**src/rtl/matrix_operand_loader_if.sv**
```systemverilog
// Operand byte stream into the matrix operand loader.
// The master drives data/valid and the slave returns ready.
interface matrix_operand_loader_if #(
  parameter int unsigned DATA_W = 8
);
  logic [DATA_W-1:0] in_data;
  logic              in_valid;
  logic              in_ready;

  modport master (output in_data, output in_valid, input in_ready);
  modport slave  (input in_data, input in_valid, output in_ready);
endinterface

```
**src/rtl/matrix_operand_loader.sv**
```systemverilog
// Assembles matrices A then B (row-major) from a byte stream, launches the subtractor
// and blocks further input until the subtractor's sticky done rises.
module matrix_operand_loader #(
  parameter int unsigned DATA_W = 8,
  parameter int unsigned N      = 4
) (
  input  logic                                   clk,
  input  logic                                   rst_n,
  matrix_operand_loader_if.slave                 in_if,
  input  logic                                   flush,
  output logic [0:N-1][0:N-1][DATA_W-1:0]        a_out,
  output logic [0:N-1][0:N-1][DATA_W-1:0]        b_out,
  output logic                                   start,
  input  logic                                   sub_done,
  output logic                                   busy,
  output logic [$clog2(2*N*N):0]                 load_count
);

  localparam int unsigned Elems = N * N;
  localparam int unsigned IdxW  = $clog2(Elems);
  localparam int unsigned RowW  = $clog2(N);
  localparam int unsigned CntW  = $clog2(2 * Elems) + 1;

  typedef enum logic [1:0] {StLoadA, StLoadB, StLaunch, StWait} state_e;

  state_e                              state_q, state_d;
  logic [IdxW-1:0]                     idx_q, idx_d;
  logic [CntW-1:0]                     cnt_q, cnt_d;
  logic [0:N-1][0:N-1][DATA_W-1:0]     a_q, a_d, b_q, b_d;
  logic                                busy_q, busy_d;
  logic                                done_q;
  logic                                ready;
  logic [RowW-1:0]                     row, col;

  assign row = RowW'(idx_q / IdxW'(N));
  assign col = RowW'(idx_q % IdxW'(N));

  always_comb begin
    state_d = state_q;
    idx_d   = idx_q;
    cnt_d   = cnt_q;
    a_d     = a_q;
    b_d     = b_q;
    busy_d  = busy_q;
    ready   = 1'b0;
    start   = 1'b0;
    unique case (state_q)
      StLoadA, StLoadB: begin
        ready = 1'b1;
        // Flush wins over a coincident transfer; array contents are kept.
        if (flush) begin
          idx_d   = '0;
          cnt_d   = '0;
          state_d = StLoadA;
        end else if (in_if.in_valid) begin
          if (state_q == StLoadA) a_d[row][col] = in_if.in_data;
          else                    b_d[row][col] = in_if.in_data;
          cnt_d = cnt_q + CntW'(1);
          if (idx_q == IdxW'(Elems - 1)) begin
            idx_d   = '0;
            state_d = (state_q == StLoadA) ? StLoadB : StLaunch;
          end else begin
            idx_d = idx_q + IdxW'(1);
          end
        end
      end
      StLaunch: begin
        start   = 1'b1;
        busy_d  = 1'b1;
        state_d = StWait;
      end
      StWait: begin
        // Only a fresh 0->1 edge counts; a level left over from the last job is ignored.
        if (sub_done && !done_q) begin
          busy_d  = 1'b0;
          cnt_d   = '0;
          idx_d   = '0;
          state_d = StLoadA;
        end
      end
      default: state_d = StLoadA;
    endcase
  end

  always_ff @(posedge clk) begin
    if (!rst_n) begin
      state_q <= StLoadA;
      idx_q   <= '0;
      cnt_q   <= '0;
      a_q     <= '0;
      b_q     <= '0;
      busy_q  <= 1'b0;
      done_q  <= 1'b0;
    end else begin
      state_q <= state_d;
      idx_q   <= idx_d;
      cnt_q   <= cnt_d;
      a_q     <= a_d;
      b_q     <= b_d;
      busy_q  <= busy_d;
      done_q  <= sub_done;
    end
  end

  assign in_if.in_ready = ready && rst_n;
  assign a_out          = a_q;
  assign b_out          = b_q;
  assign busy           = busy_q;
  assign load_count     = cnt_q;

endmodule

```
**src/flat_wrapper.sv**
```systemverilog
// flat-port wrapper written by rule: the top's interface ports become plain ports
module matrix_operand_loader_flat 
#(
  parameter int unsigned DATA_W = 8,
  parameter int unsigned N      = 4
)
  (clk, rst_n, flush, a_out, b_out, start, sub_done, busy, load_count, in_if_in_data, in_if_in_valid, in_if_in_ready);
  matrix_operand_loader_if #(.DATA_W(DATA_W)) in_if_i ();
  input  logic clk;
  input  logic rst_n;
  input  logic flush;
  output logic [0:N-1][0:N-1][DATA_W-1:0] a_out;
  output logic [0:N-1][0:N-1][DATA_W-1:0] b_out;
  output logic start;
  input  logic sub_done;
  output logic busy;
  output logic [$clog2(2*N*N):0] load_count;
  input wire logic [$bits(in_if_i.in_data)-1:0] in_if_in_data;
  input wire logic [$bits(in_if_i.in_valid)-1:0] in_if_in_valid;
  output wire logic [$bits(in_if_i.in_ready)-1:0] in_if_in_ready;
  assign in_if_i.in_data = in_if_in_data;
  assign in_if_i.in_valid = in_if_in_valid;
  assign in_if_in_ready = in_if_i.in_ready;
  matrix_operand_loader #(.DATA_W(DATA_W), .N(N)) u_core (.clk(clk), .rst_n(rst_n), .in_if(in_if_i), .flush(flush), .a_out(a_out), .b_out(b_out), .start(start), .sub_done(sub_done), .busy(busy), .load_count(load_count));
endmodule
```
**config.mk**
```make
export PLATFORM = asap7
export DESIGN_NAME = matrix_operand_loader_flat
export DESIGN_NICKNAME = d
export VERILOG_FILES = /design/src/rtl/matrix_operand_loader_if.sv /design/src/rtl/matrix_operand_loader.sv /design/src/flat_wrapper.sv
export SDC_FILE = /design/constraint.sdc
export NUM_CORES = 1
export LEC_CHECK = 0
export BUFFER_PORTS_ARGS = -buffer_cell BUFx3_ASAP7_75t_R
export CORE_ASPECT_RATIO = 1.2
export CORE_MARGIN = 1
export CORE_UTILIZATION = 35
export CORNER = TC
export CTS_CLUSTER_SIZE = 10
export DETAILED_ROUTE_END_ITERATION = 6
export GPL_TIMING_DRIVEN = 0
export PLACE_DENSITY_LB_ADDON = 0.12
export SYNTH_ARGS = -nofsm -noshare
export SYNTH_HDL_FRONTEND = slang
export SYNTH_SLANG_ARGS = --single-unit
```
**constraint.sdc**
```tcl
# times in ps, capacitances in fF
create_clock -name clk -period 350 [get_ports clk]
set_clock_uncertainty 10 [all_clocks]
set_input_delay 70 -clock clk [delete_from_list [all_inputs] [get_ports clk]]
set_output_delay 70 -clock clk [all_outputs]
set_load 0.5 [all_outputs]
```
**asap7_excerpts/config.mk**
```make
# Excerpt of asap7/config.mk
# The design's config.mk overrides what is set with ?=.
export DONT_USE_CELLS          = *x1p*_ASAP7* *xp*_ASAP7*
export DONT_USE_CELLS          += SDF* ICG*
export IO_PLACER_H             ?= M4
export IO_PLACER_V             ?= M5
export MIN_ROUTING_LAYER       ?= M2
export MIN_CLK_ROUTING_LAYER   ?= M4
export MAX_ROUTING_LAYER       ?= M7
```
**asap7_excerpts/tech.lef**
```lef
# Excerpt of asap7/lef/asap7_tech_1x_201209.lef
LAYER M2
  TYPE ROUTING ;
  DIRECTION HORIZONTAL ;
  WIDTH 0.018 ;
  PITCH 0.045 0.036 ;
END M2
LAYER M3
  TYPE ROUTING ;
  DIRECTION VERTICAL ;
  PITCH 0.036 ;
  WIDTH 0.018 ;
END M3
LAYER M4
  TYPE ROUTING ;
  DIRECTION HORIZONTAL ;
  PITCH 0.048 ;
  WIDTH 0.024 ;
END M4
LAYER M5
  TYPE ROUTING ;
  DIRECTION VERTICAL ;
  PITCH 0.048 ;
  WIDTH 0.024 ;
END M5
LAYER M6
  TYPE ROUTING ;
  DIRECTION HORIZONTAL ;
  PITCH 0.064 ;
  WIDTH 0.032 ;
END M6
LAYER M7
  TYPE ROUTING ;
  DIRECTION VERTICAL ;
  PITCH 0.064 ;
  WIDTH 0.032 ;
  TYPE ROUTING ;
  DIRECTION VERTICAL ;
END M7
# Excerpt of asap7/lef/asap7sc7p5t_28_R_1x_220121a.lef
SITE asap7sc7p5t
  CLASS CORE ;
  SIZE 0.054 BY 0.270 ;
END asap7sc7p5t
```
**asap7_excerpts/setRC.tcl**
```tcl
# Excerpt of asap7/setRC.tcl
# Resistance in kohm and capacitance in fF, per um of wire. Final timing uses extracted values instead.
set_layer_rc -layer M2 -resistance 4.62311E-02 -capacitance 1.84542E-01
set_layer_rc -layer M3 -resistance 3.63251E-02 -capacitance 1.53955E-01
set_layer_rc -layer M4 -resistance 2.03083E-02 -capacitance 1.89434E-01
set_layer_rc -layer M5 -resistance 1.93005E-02 -capacitance 1.71593E-01
set_layer_rc -layer M6 -resistance 1.18619E-02 -capacitance 1.76146E-01
set_layer_rc -layer M7 -resistance 1.25311E-02 -capacitance 1.47030E-01
set_wire_rc -signal -resistance 3.23151E-02 -capacitance 1.73323E-01
set_wire_rc -clock -resistance 5.13971E-02 -capacitance 1.44549E-01
```
**asap7_excerpts/cells.lib**
```liberty
/* Parts of the Liberty data used for synthesis and timing (excerpt, values as in the source). It
   holds, for a selection of cell families, the type with the most instances after synthesis of run
   1. It also covers part of the worst setup path after synthesis of run 1. Some of that path's arcs
   have their delay table, in full. Of an arc's conditions, only those that set its delay on the
   path are kept. Further tables are examples, with their first few index points only. All files
   have the units and conditions of the first. Everything else is left out. */
/* asap7/lib/NLDM/asap7sc7p5t_INVBUF_RVT_TT_nldm_220122.lib.gz */
library (asap7sc7p5t_INVBUF_RVT_TT_nldm_211120) {
  delay_model : table_lookup;
  capacitive_load_unit (1,ff);
  leakage_power_unit : "1pW";
  time_unit : "1ps";
  voltage_unit : "1V";
  input_threshold_pct_fall : 50;
  input_threshold_pct_rise : 50;
  nom_temperature : 25;
  nom_voltage : 0.7;
  output_threshold_pct_fall : 50;
  output_threshold_pct_rise : 50;
  slew_lower_threshold_pct_fall : 10;
  slew_lower_threshold_pct_rise : 10;
  slew_upper_threshold_pct_fall : 90;
  slew_upper_threshold_pct_rise : 90;
  operating_conditions (PVT_0P7V_25C) {
    process : 1;
    temperature : 25;
    voltage : 0.7;
  }
  cell (BUFx2_ASAP7_75t_R) {
    area : 0.0729;
    leakage_power () {
      value : 136.426;
    }
    pin (Y) {
      direction : output;
      function : "A";
      max_capacitance : 92.16;
    }
    pin (A) {
      direction : input;
      capacitance : 0.534279;
      rise_capacitance : 0.534279;
      fall_capacitance : 0.53423;
    }
  }
  cell (INVx1_ASAP7_75t_R) {
    area : 0.04374;
    leakage_power () {
      value : 51.1588;
    }
    pin (Y) {
      direction : output;
      function : "!A";
      max_capacitance : 46.08;
    }
    pin (A) {
      direction : input;
      capacitance : 0.619928;
      rise_capacitance : 0.619928;
      fall_capacitance : 0.619647;
    }
  }
}
/* asap7/lib/NLDM/asap7sc7p5t_OA_RVT_TT_nldm_211120.lib.gz */
library (asap7sc7p5t_OA_RVT_TT_nldm_211120) {
  lu_table_template (delay_template_7x7_x1) {
    variable_1 : input_net_transition;
    variable_2 : total_output_net_capacitance;
  }
  cell (OA211x2_ASAP7_75t_R) {
    area : 0.11664;
    leakage_power () {
      value : 158.446;
    }
    pin (Y) {
      direction : output;
      function : "(A1 * B * C) + (A2 * B * C)";
      max_capacitance : 92.16;
      timing () {
        related_pin : "B";
        timing_sense : positive_unate;
        timing_type : combinational;
        when : "(A1 * !A2 * C)";
        cell_rise (delay_template_7x7_x1) {
          index_1 ("5, 10, 20, 40, 80, 160, 320");
          index_2 ("1.44, 2.88, 5.76, 11.52, 23.04, 46.08, 92.16");
          values ( \
            "26.8818, 31.0281, 37.9467, 50.1632, 73.3095, 118.95, 209.947", \
            "28.1596, 32.3016, 39.224, 51.4423, 74.5994, 120.24, 211.237", \
            "30.5514, 34.6914, 41.607, 53.8302, 76.9886, 122.632, 213.629", \
            "35.2752, 39.3389, 46.2939, 58.5393, 81.6918, 127.335, 218.341", \
            "41.9264, 46.1961, 53.2508, 65.6439, 88.9359, 134.556, 225.561", \
            "51.2386, 55.7007, 62.8966, 75.3575, 98.6888, 144.629, 235.633", \
            "61.6495, 66.6284, 74.2375, 86.9493, 110.284, 155.894, 247.075" \
          );
        }
      }
    }
    pin (A1) {
      direction : input;
      capacitance : 0.488092;
      rise_capacitance : 0.483123;
      fall_capacitance : 0.488092;
    }
    pin (A2) {
      direction : input;
      capacitance : 0.516908;
      rise_capacitance : 0.516651;
      fall_capacitance : 0.516908;
    }
    pin (B) {
      direction : input;
      capacitance : 0.393812;
      rise_capacitance : 0.393812;
      fall_capacitance : 0.387549;
    }
    pin (C) {
      direction : input;
      capacitance : 0.404454;
      rise_capacitance : 0.404454;
      fall_capacitance : 0.395856;
    }
  }
}
/* asap7/lib/NLDM/asap7sc7p5t_SEQ_RVT_TT_nldm_220123.lib */
library (asap7sc7p5t_SEQ_RVT_TT_nldm_220123) {
  lu_table_template (delay_template_7x7) {
    variable_1 : input_net_transition;
    variable_2 : total_output_net_capacitance;
  }
  power_lut_template (passive_power_template_7x1) {
    variable_1 : input_transition_time;
  }
  cell (DFFHQNx1_ASAP7_75t_R) {
    area : 0.2916;
    leakage_power () {
      value : 229.737;
    }
    pin (QN) {
      direction : output;
      function : "IQN";
      max_capacitance : 46.08;
      timing () {
        related_pin : "CLK";
        timing_sense : non_unate;
        timing_type : rising_edge;
        cell_fall (delay_template_7x7) {
          index_1 ("5, 10, 20, 40, 80, 160, 320");
          index_2 ("0.72, 1.44, 2.88, 5.76, 11.52, 23.04, 46.08");
          values ( \
            "45.3965, 50.6291, 58.9449, 71.3712, 92.0028, 130.155, 205.035", \
            "47.1353, 52.3665, 60.6831, 73.1098, 93.7363, 131.906, 206.78", \
            "50.4067, 55.6394, 63.9543, 76.3841, 97.0178, 135.181, 210.049", \
            "56.0443, 61.2689, 69.5821, 82.014, 102.663, 140.816, 215.688", \
            "63.7522, 69.0054, 77.3232, 89.7627, 110.403, 148.556, 223.446", \
            "74.2208, 79.4393, 87.7537, 100.194, 120.85, 159.017, 233.905", \
            "88.24, 93.4425, 101.744, 114.199, 134.848, 173.039, 247.907" \
          );
        }
      }
    }
    pin (CLK) {
      direction : input;
      capacitance : 0.474736;
      rise_capacitance : 0.474467;
      fall_capacitance : 0.474736;
      internal_power () {
        when : "(!D * !QN)";
        fall_power (passive_power_template_7x1) {
          index_1 ("5, 10");
          values ( \
            "0.573837, 0.570405" \
          );
        }
      }
    }
    pin (D) {
      direction : input;
      capacitance : 0.558822;
      rise_capacitance : 0.558822;
      fall_capacitance : 0.555706;
    }
    ff (IQN,IQNN) {
      clocked_on : "CLK";
      next_state : "!D";
    }
  }
}
/* asap7/lib/NLDM/asap7sc7p5t_SIMPLE_RVT_TT_nldm_211120.lib.gz */
library (asap7sc7p5t_SIMPLE_RVT_TT_nldm_211120) {
  cell (OR3x1_ASAP7_75t_R) {
    area : 0.08748;
    leakage_power () {
      value : 98.7865;
    }
    pin (Y) {
      direction : output;
      function : "(A) + (B) + (C)";
      max_capacitance : 46.08;
    }
    pin (A) {
      direction : input;
      capacitance : 0.591509;
      rise_capacitance : 0.591509;
      fall_capacitance : 0.589412;
    }
    pin (B) {
      direction : input;
      capacitance : 0.553062;
      rise_capacitance : 0.541743;
      fall_capacitance : 0.553062;
    }
    pin (C) {
      direction : input;
      capacitance : 0.553348;
      rise_capacitance : 0.540973;
      fall_capacitance : 0.553348;
    }
  }
}
```
# The excerpt's cells in the synthesized netlist of run 1
# synth_cells_by_type
cell,n,area_um2
INVx1,271,11.854
DFFHQNx1,270,78.732
OA211x2,258,30.093
BUFx2,102,7.436
OR3x1,101,8.835
other types (26),303,30.574
total,1305,167.524

# Cell delays on the worst setup path before layout of run 1
# Ideal clock, no wire load.
# synth_launch
kind,register to register
launch_clock_arrival_ps,0.0
# synth_arcs
cell,pins,edges,input_slew_ps,fanout,load_cap_fF,cell_delay_ps,out_arrival_ps
DFFHQNx1,CLK->QN,rise->fall,0.0,4,2.68,56.1,56.1
BUFx4f,A->Y,fall->fall,33.6,10,6.90,31.3,87.4
OR3x1,A->Y,fall->fall,16.8,3,1.56,32.8,120.2
OR5x1,E->Y,fall->fall,18.0,1,1.20,51.1,171.3
BUFx6f,A->Y,fall->fall,19.8,7,8.28,25.1,196.3
BUFx12f,A->Y,fall->fall,14.2,10,6.12,19.7,216.1
NAND2x1,B->Y,fall->rise,8.8,1,0.39,8.4,224.5
OA211x2,B->Y,rise->rise,14.8,1,0.56,26.8,251.2
# synth_capture
t_arrival_ps,251.2
required_time_ps,319.9
slack_ps,68.7

==> metrics list, run 1 <==
- The number of failing hold endpoints at the final stage came to 0.
* Congestion Overflow GR: 0
- Destination of the critical timing path: in_if_in_ready
* Final critical path time including I/O delays and setup: 334 ps
- Register-to-register setup slack: 35 ps
* Final cell count without fillers: 1790
- Path type of the worst min-delay path: input port to register
- Worst reg2reg path endpoint: u_core.a_out[44]$_SDFFE_PN0P_
- Port-buffer cells: 276
- Area growth from synthesis to final layout: 23.2%
- Width of the die: 22.0 um
* Cell area reported after detailed placement: 197 um^2
- Commonest cells after routing, fill and taps aside: BUFx3 (286), INVx1 (271), DFFHQNx1 (270)
- The flow ran to the end, and the final reports show no timing, DRC or antenna violations.
- DR DRC count: 0
- Total I/O pin count: 278
- Leading cell type in the layout, fill and taps excluded: BUFx3
- The via count of the first global-routing pass is 12000.
- In this run the standard cell core region covers 473 um^2.
* Ys Warns: 1
- The cell count after synthesis came out at 1305.
* Max Clk Rate: 2990 MHz
- At the worst endpoint, the required time is 270 ps.
- Clock Sinks: 270
- The worst setup path is captured at an output port.
* Count of max-cap constraint violations: 0
- The routed layout has 13800 vias.
* Storage element area: 78.7 um^2
- The multi-input combinational cells in the finished layout cover a total of 65.8 um^2.
* Clock tree from TritonCTS: done
* TritonCTS Buffers: 30
* Ratio of cells with drive above 1 in the final layout: 0.463
- Clock root buffer: BUFx8
- Startpoint kind of the worst setup timing path: register
- Worst IR Drop VDD: 4.57 mV
* FILL cells: 2483
- After routing, the total negative slack on setup checks comes to 0 ps.
- The number of slew-limit violations in the final report came to 0.
* Mean cell area of the mapped netlist: 0.128 um^2
* Synth area leaders: DFFHQNx1 (47%), OA211x2 (18%), INVx1 (7.1%)
* Mean number of vias per cell: 7.73
* Drt pass-1 iters: 5
- CTS Hold Bufs: 2
* Fraction of the yosys area taken by sequential cells: 0.470
- In the final design database the tool counted 1628 nets.
- Entering global routing, the biggest net connects 15 pins.
- Clock tree buffer depth: 3
- The mapped netlist covers 168 um^2.
- Flip-flop and latch count after synthesis: 270
- Critical path arrival: 254 ps
- Number of nets with antenna violations after routing: 0
- Power density relative to cell area: 9460 nW/um^2
- For the worst flop-to-flop path, the logic depth is 6.
- Fraction of the cycle the final worst path needs: 0.954
* Setup repair after global routing missed its margin: false
* Drt initial violations: 298
- Synthesis produced a netlist with a net count of 1318.
- The critical path starts at u_core.state_q[1]$_SDFFE_PN0P_.
- Of all nets on the critical path, the largest fanout is 10.
- Tot GR Track Use: 0.113
- Clock latency on the worst-skew pair, taken at its later pin, is 98 ps.
- Predominant post-synthesis flop cell: DFFHQNx1
- Final instance area: 206 um^2
- The congestion estimate from routability-driven global placement came to 0.566.
- For this configuration, the core starts out at a cell density of 0.354.
- Share of the synthesized area in the top cell type: 0.470
- Count of placed standard cells including taps: 1757
- Relative slew slack: 0.747
* Final number of setup-violating endpoints: 0
- Post-detailed-placement half-perimeter wirelength: 4.02 mm
- RR Startpoint: u_core.idx_q[3]$_SDFFE_PN0P_
- The die covers 570 um^2.
* Number of post-CTS setup repair buffers: 0
- The worst setup path is of the register to output port kind.
- Wires add up to 5.57 mm.
* Count of standard-cell rows: 88
- From bottom edge to top edge, the die measures 26.0 um.
- In this run, distinct cell masters in the synthesized netlist total 31.
- Reg clk slew, reported paths: 12 ps
* Share of synthesized flip-flops with an asynchronous set or reset: 0
- Number of cells upsized or downsized after cts: 0
* Wirelength per Cell: 3.11 um
* Level count of the clock H-tree: 1
* Utilization of the core after routing: 0.436
- At the pin with the least slew margin, the transition time is 81.0 ps.
- The repair_antennas step left the layout with diodes totalling 0.
* Static Leak: 237 nW
- The first global-routing pass estimated 7.81 mm of wire.
- Cell taking the most area after synthesis: DFFHQNx1
==> worst min-delay path by stage <==
| stage | start | endpoint | cells after the start |
|---|---|---|---|
| floorplan | u_core.load_count[4]$_SDFFE_PN0P_ | u_core.load_count[4]$_SDFFE_PN0P_ | 2 |
| global placement | u_core.load_count[4]$_SDFFE_PN0P_ | u_core.load_count[4]$_SDFFE_PN0P_ | 2 |
| detailed placement | u_core.load_count[4]$_SDFFE_PN0P_ | u_core.load_count[4]$_SDFFE_PN0P_ | 2 |
| CTS | in_if_in_data[1] | u_core.b_out[113]$_SDFFE_PN0P_ | 3 |
| global route | in_if_in_data[1] | u_core.b_out[113]$_SDFFE_PN0P_ | 3 |
| finish | in_if_in_data[1] | u_core.b_out[113]$_SDFFE_PN0P_ | 3 |
==> synthesized netlist by cell type (2+ instances only) <==
master / number
OR5x1: 5
OR3x1: 101
AND5x2: 2
AND4x1: 7
OAI21x1: 2
BUFx2: 102
OA21x2: 12
AND3x1: 12
BUFx6f: 7
AO32x1: 2
BUFx3: 10
OA211x2: 258
DFFHQNx1: 270
NOR2x1: 17
INVx1: 271
BUFx12f: 6
OR2x2: 16
AND5x1: 3
NAND2x1: 36
AND2x2: 18
OR4x1: 78
AO21x1: 61
==> power by group <==
group	internal, mW	total [mW]	switching, mW
logic	0.0285	0.0875	0.0588
clock network	0.573	0.937	0.364
registers	0.927	0.929	0.00144
==> stage by stage <==
stage,setup slack [ps],hold slack [ps],power (mW)
after floorplan,68.7,57.0,1.01
after global placement,21.9,61.4,1.04
after detailed placement,21.7,61.3,1.04
after CTS,10.7,10.2,1.96
after global routing,4.57,11.4,1.99
final,16.0,15.0,1.95
==> critical path, stage by stage (launching register included) <==
cell and delay, ps:
DFFHQNx1 52, BUFx6f 25, BUFx2 33, AND2x2 28
BUFx3 16
==> area by class of cell <==
class | count | area share
sequential | 270 | 0.381
buffer | 126 | 0.0534
clock buffer | 31 | 0.0460
tap | 176 | 0.0249
multi-input combinational | 636 | 0.319
timing repair buffer | 278 | 0.118
inverter | 273 | 0.0581
==> sequential cells by signal, summed over array words and instances, names as in the netlist <==
| name | cells |
|---|---|
| u_core.state_q | 2 |
| u_core.a_out | 128 |
| u_core.b_out | 128 |
| u_core.done_q | 1 |
| u_core.busy | 1 |
| u_core.idx_q | 4 |
| u_core.load_count | 6 |
==> cells by family (layout without fill, tap and decap cells) <==
kind of cell | Yosys count | after routing | synth area share
AOI/OAI and AO/OA | 339 | 339 | 0.226
buffers and inverters | 399 | 708 | 0.137
DFF | 270 | 270 | 0.470
and+or+nand+nor | 297 | 297 | 0.167
==> per-layer routing <==
layer	vias to the layer above	GRT usage	wire, um
M1	5053	-	-
M2	7651	0.265	2240
M3	958	0.226	2620
M4	178	0.0374	547
M5	0	0.0207	154
M6	0	0	0
M7	-	0	0
No activity file was read; power rests on OpenSTA's default activity.
==> run 2: changes to the inputs <==
--- a/config.mk
+++ b/config.mk
@@ -8,12 +8,13 @@
 export BUFFER_PORTS_ARGS = -buffer_cell BUFx3_ASAP7_75t_R
 export CORE_ASPECT_RATIO = 1.2
 export CORE_MARGIN = 1
-export CORE_UTILIZATION = 35
+export CORE_UTILIZATION = 56
 export CORNER = TC
 export CTS_CLUSTER_SIZE = 10
 export DETAILED_ROUTE_END_ITERATION = 6
 export GPL_TIMING_DRIVEN = 0
 export PLACE_DENSITY_LB_ADDON = 0.12
+export REMOVE_ABC_BUFFERS = 1
 export SYNTH_ARGS = -nofsm -noshare
 export SYNTH_HDL_FRONTEND = slang
 export SYNTH_SLANG_ARGS = --single-unit
==> metrics list, run 2 (synthesized netlist as in run 1, its figures left out) <==
* Final instance area: 193 um^2 (-6.4%)
* Combinational group share of total power: 0.042 (-0.003)
- Final critical path time including I/O delays and setup: 352 ps (+18.1 ps)
* Clock tree buffer depth: 3 (unchanged)
- The die span in y is 20.9 um (-19%).
- Width of the die: 17.8 um (-19%)
* M3 Routed Length: 1.96 mm (-25%)
- The clock latency on the worst-skew pair came to 101 ps (+2 ps).
* Level count of the clock H-tree: 1 (unchanged)
* Floorplan core area: 293 um^2 (-38%)
* Mean number of vias per cell: 7.80 (+0.85%)
- Count of max-cap constraint violations: 0 (unchanged)
- Post-detailed-placement half-perimeter wirelength: 2.53 mm (-37%)
- Routed wl M4: 456 um (-17%)
- Leaving out fill and tap cells, the most frequent cells in the layout are BUFx3 (277), INVx1 (270), DFFHQNx1 (265).
- Drt initial violations: 259 (-13%)
* Clock tree from TritonCTS: done
- Share of total power in the clock network: 0.382 (-0.098)
- The final cell count without fillers came to 1642 (-8.3%).
- Full die area: 373 um^2 (-35%)
- Category of the critical setup timing path: register to register
- Layout Nets: 1512 (-7.1%)
- Total I/O pin count: 278 (unchanged)
* Leading cell type in the layout, fill and taps excluded: BUFx3
- The power density of the placed cells came to 8290 nW/um^2 (-12%).
- Clock root buffer: BUFx4
- Sequential share of power: 0.576 (+0.101)
* Tot GR Track Use: 0.124 (+0.0112)
- The number of slew-limit violations in the final report came to 0 (unchanged).
- The required time reported for the critical path endpoint is 426 ps (+156 ps).
- Worst-path fanout max: 36 (+26)
- The final reports fail on negative setup slack.
- The placer's final routability congestion estimate is 0.560 (-0.97%).
- Final worst slack: -2.08 ps (-18.1 ps)
- Number of hold violations in the final report: 0 (unchanged)
- The fraction of final layout cells sized beyond drive strength 1 came to 0.439 (-0.0233).
* Cell area reported after detailed placement: 186 um^2 (-5.3%)
- Setup repair after global routing missed its margin: true
* Wirelength per Cell: 2.45 um (-21%)
* TritonCTS Buffers: 31 (+3.3%)
* Internal power: 1.26 mW (-18%)
* Static Leak: 216 nW (-9.1%)
- The total of buffers placed on input and output ports came to 277 (+0.36%).
- Path type of the worst min-delay path: input port to register
* Number of vias after detailed routing: 12800 (-7.5%)
* Wire length reported by the detailed router: 4.02 mm (-28%)
- Relative to the synthesized area, the layout overhead comes to 15.4%.
* Clock Sinks: 270 (unchanged)
- Number of antenna diodes: 0 (unchanged)
* Number of nets with antenna violations after routing: 0 (unchanged)
* Critical path arrival: 428 ps (+174 ps)
- The sum of negative setup slack is -13.4 ps (-13.4 ps).
- The reported net switching power is 345 uW (-19%).
- The transition time at the pin with the least slew margin is 174 ps (+93.2 ps).
- DR DRC count: 0 (unchanged)
- Status: finished, violations left
- The post-route M2 wirelength is 1.44 mm (-36%).
- Startpoint kind of the worst setup timing path: register
* Pin count of the biggest net entering global routing: 112 (+97)
- The effective utilization at floorplan was 0.572 (+0.218).
- Worst IR Drop VDD: 3.85 mV (-16%)
- Final number of setup-violating endpoints: 8 (+8)
- First-pass GRT wire length: 6.04 mm (-23%)
- The clock-pin slew of the registers on the worst-case setup and hold paths came to 15 ps (+3 ps).
- The worst hold-check slack came to 15.4 ps (+0.441 ps).
- Relative slew slack: 0.456 (-0.291)
* Drt pass-1 iters: 5 (unchanged)
* Fraction of the cycle the final worst path needs: 1.01 (+0.0518)
- The floorplan row count came to 69 (-22%).
* Congestion Overflow GR: 0 (unchanged)
- Count of placed standard cells including taps: 1600 (-8.9%)
* Endpoint class of the critical path: register
- The via count of the first global-routing pass came to 11200 (-6.2%).
- Max Clk Rate: 2840 MHz (-5.1%)
- Switching Fraction: 0.215 (-0.00175)
## run 2: changes by cell type in the layout (fill, tap and decap cells not counted), sizes merged
| cell | delta |
|---|---|
| BUF | -111 |
| NAND2 | +1 |
## run 2: worst paths after layout
kind | start | to | slack [ps] | cells past startpoint
max reg2reg | u_core.state_q[0]$_SDFFE_PN0P_ | u_core.a_out[83]$_SDFFE_PN0P_ | -2 | 4
max | u_core.state_q[0]$_SDFFE_PN0P_ | u_core.a_out[83]$_SDFFE_PN0P_ | -2 | 4
min reg2reg | u_core.load_count[4]$_SDFFE_PN0P_ | u_core.load_count[4]$_SDFFE_PN0P_ | 59 | 2
min | sub_done | u_core.done_q$_SDFF_PN0_ | 15 | 4
## run 2: power by group through the flow
stage               sequential [mW]  clock (mW)  combinational, mW
global placement              0.953           0             0.0634
CTS                           0.924       0.613             0.0673
global route                  0.922       0.642             0.0705
finish                        0.924       0.612             0.0674
detailed placement            0.953           0             0.0667
floorplan                     0.953           0             0.0225
## run 2: cell type report
| type | instances | area (um^2) |
|---|---|---|
| Sequential cell | 270 | 78.8 |
| Clock buffer | 38 | 5.89 |
| Tap cell | 138 | 4.02 |
| Timing Repair Buffer | 286 | 26.0 |
| Multi-Input combinational cell | 637 | 66.5 |
| Fill cell | 1587 | 99.5 |
| Inverter | 273 | 12.0 |
## run 2: metal layers
metal,vias up,GRT usage,part of all wire
M7,-,0,0
M6,0,0,0
M5,0,0.0313,0.041
M4,211,0.0359,0.11
M3,931,0.251,0.49
M2,6834,0.288,0.36
M1,4828,-,-
## run 2: repair_timing
action,CTS,global route
setup buffers,1,0
hold endpoints to repair,1,0
hold buffers,2,0
gates resized for setup,17,8
endpoints found under the setup margin,198,76
pin swaps,0,0
gates cloned,1,0
## run 2: through the flow
| step | utilization | setup WS, ps | power, mW |
|---|---|---|---|
| 2_1_floorplan | - | -91.9 | 0.975 |
| 3_3_place_gp | 0.631 | -193 | 1.02 |
| 4_1_cts | 0.659 | -2.89 | 1.60 |
| 6_report | 0.660 | -2.08 | 1.60 |
| 5_1_grt | 0.660 | -12.3 | 1.63 |
| 3_5_place_dp | 0.636 | -91.8 | 1.02 |
## run 2: critical path: stages (launching register included)
cell and delay (ps):
DFFHQNx2 80, NAND2x2 23, OR5x2 108, NOR2x1 55, OA211x2 40
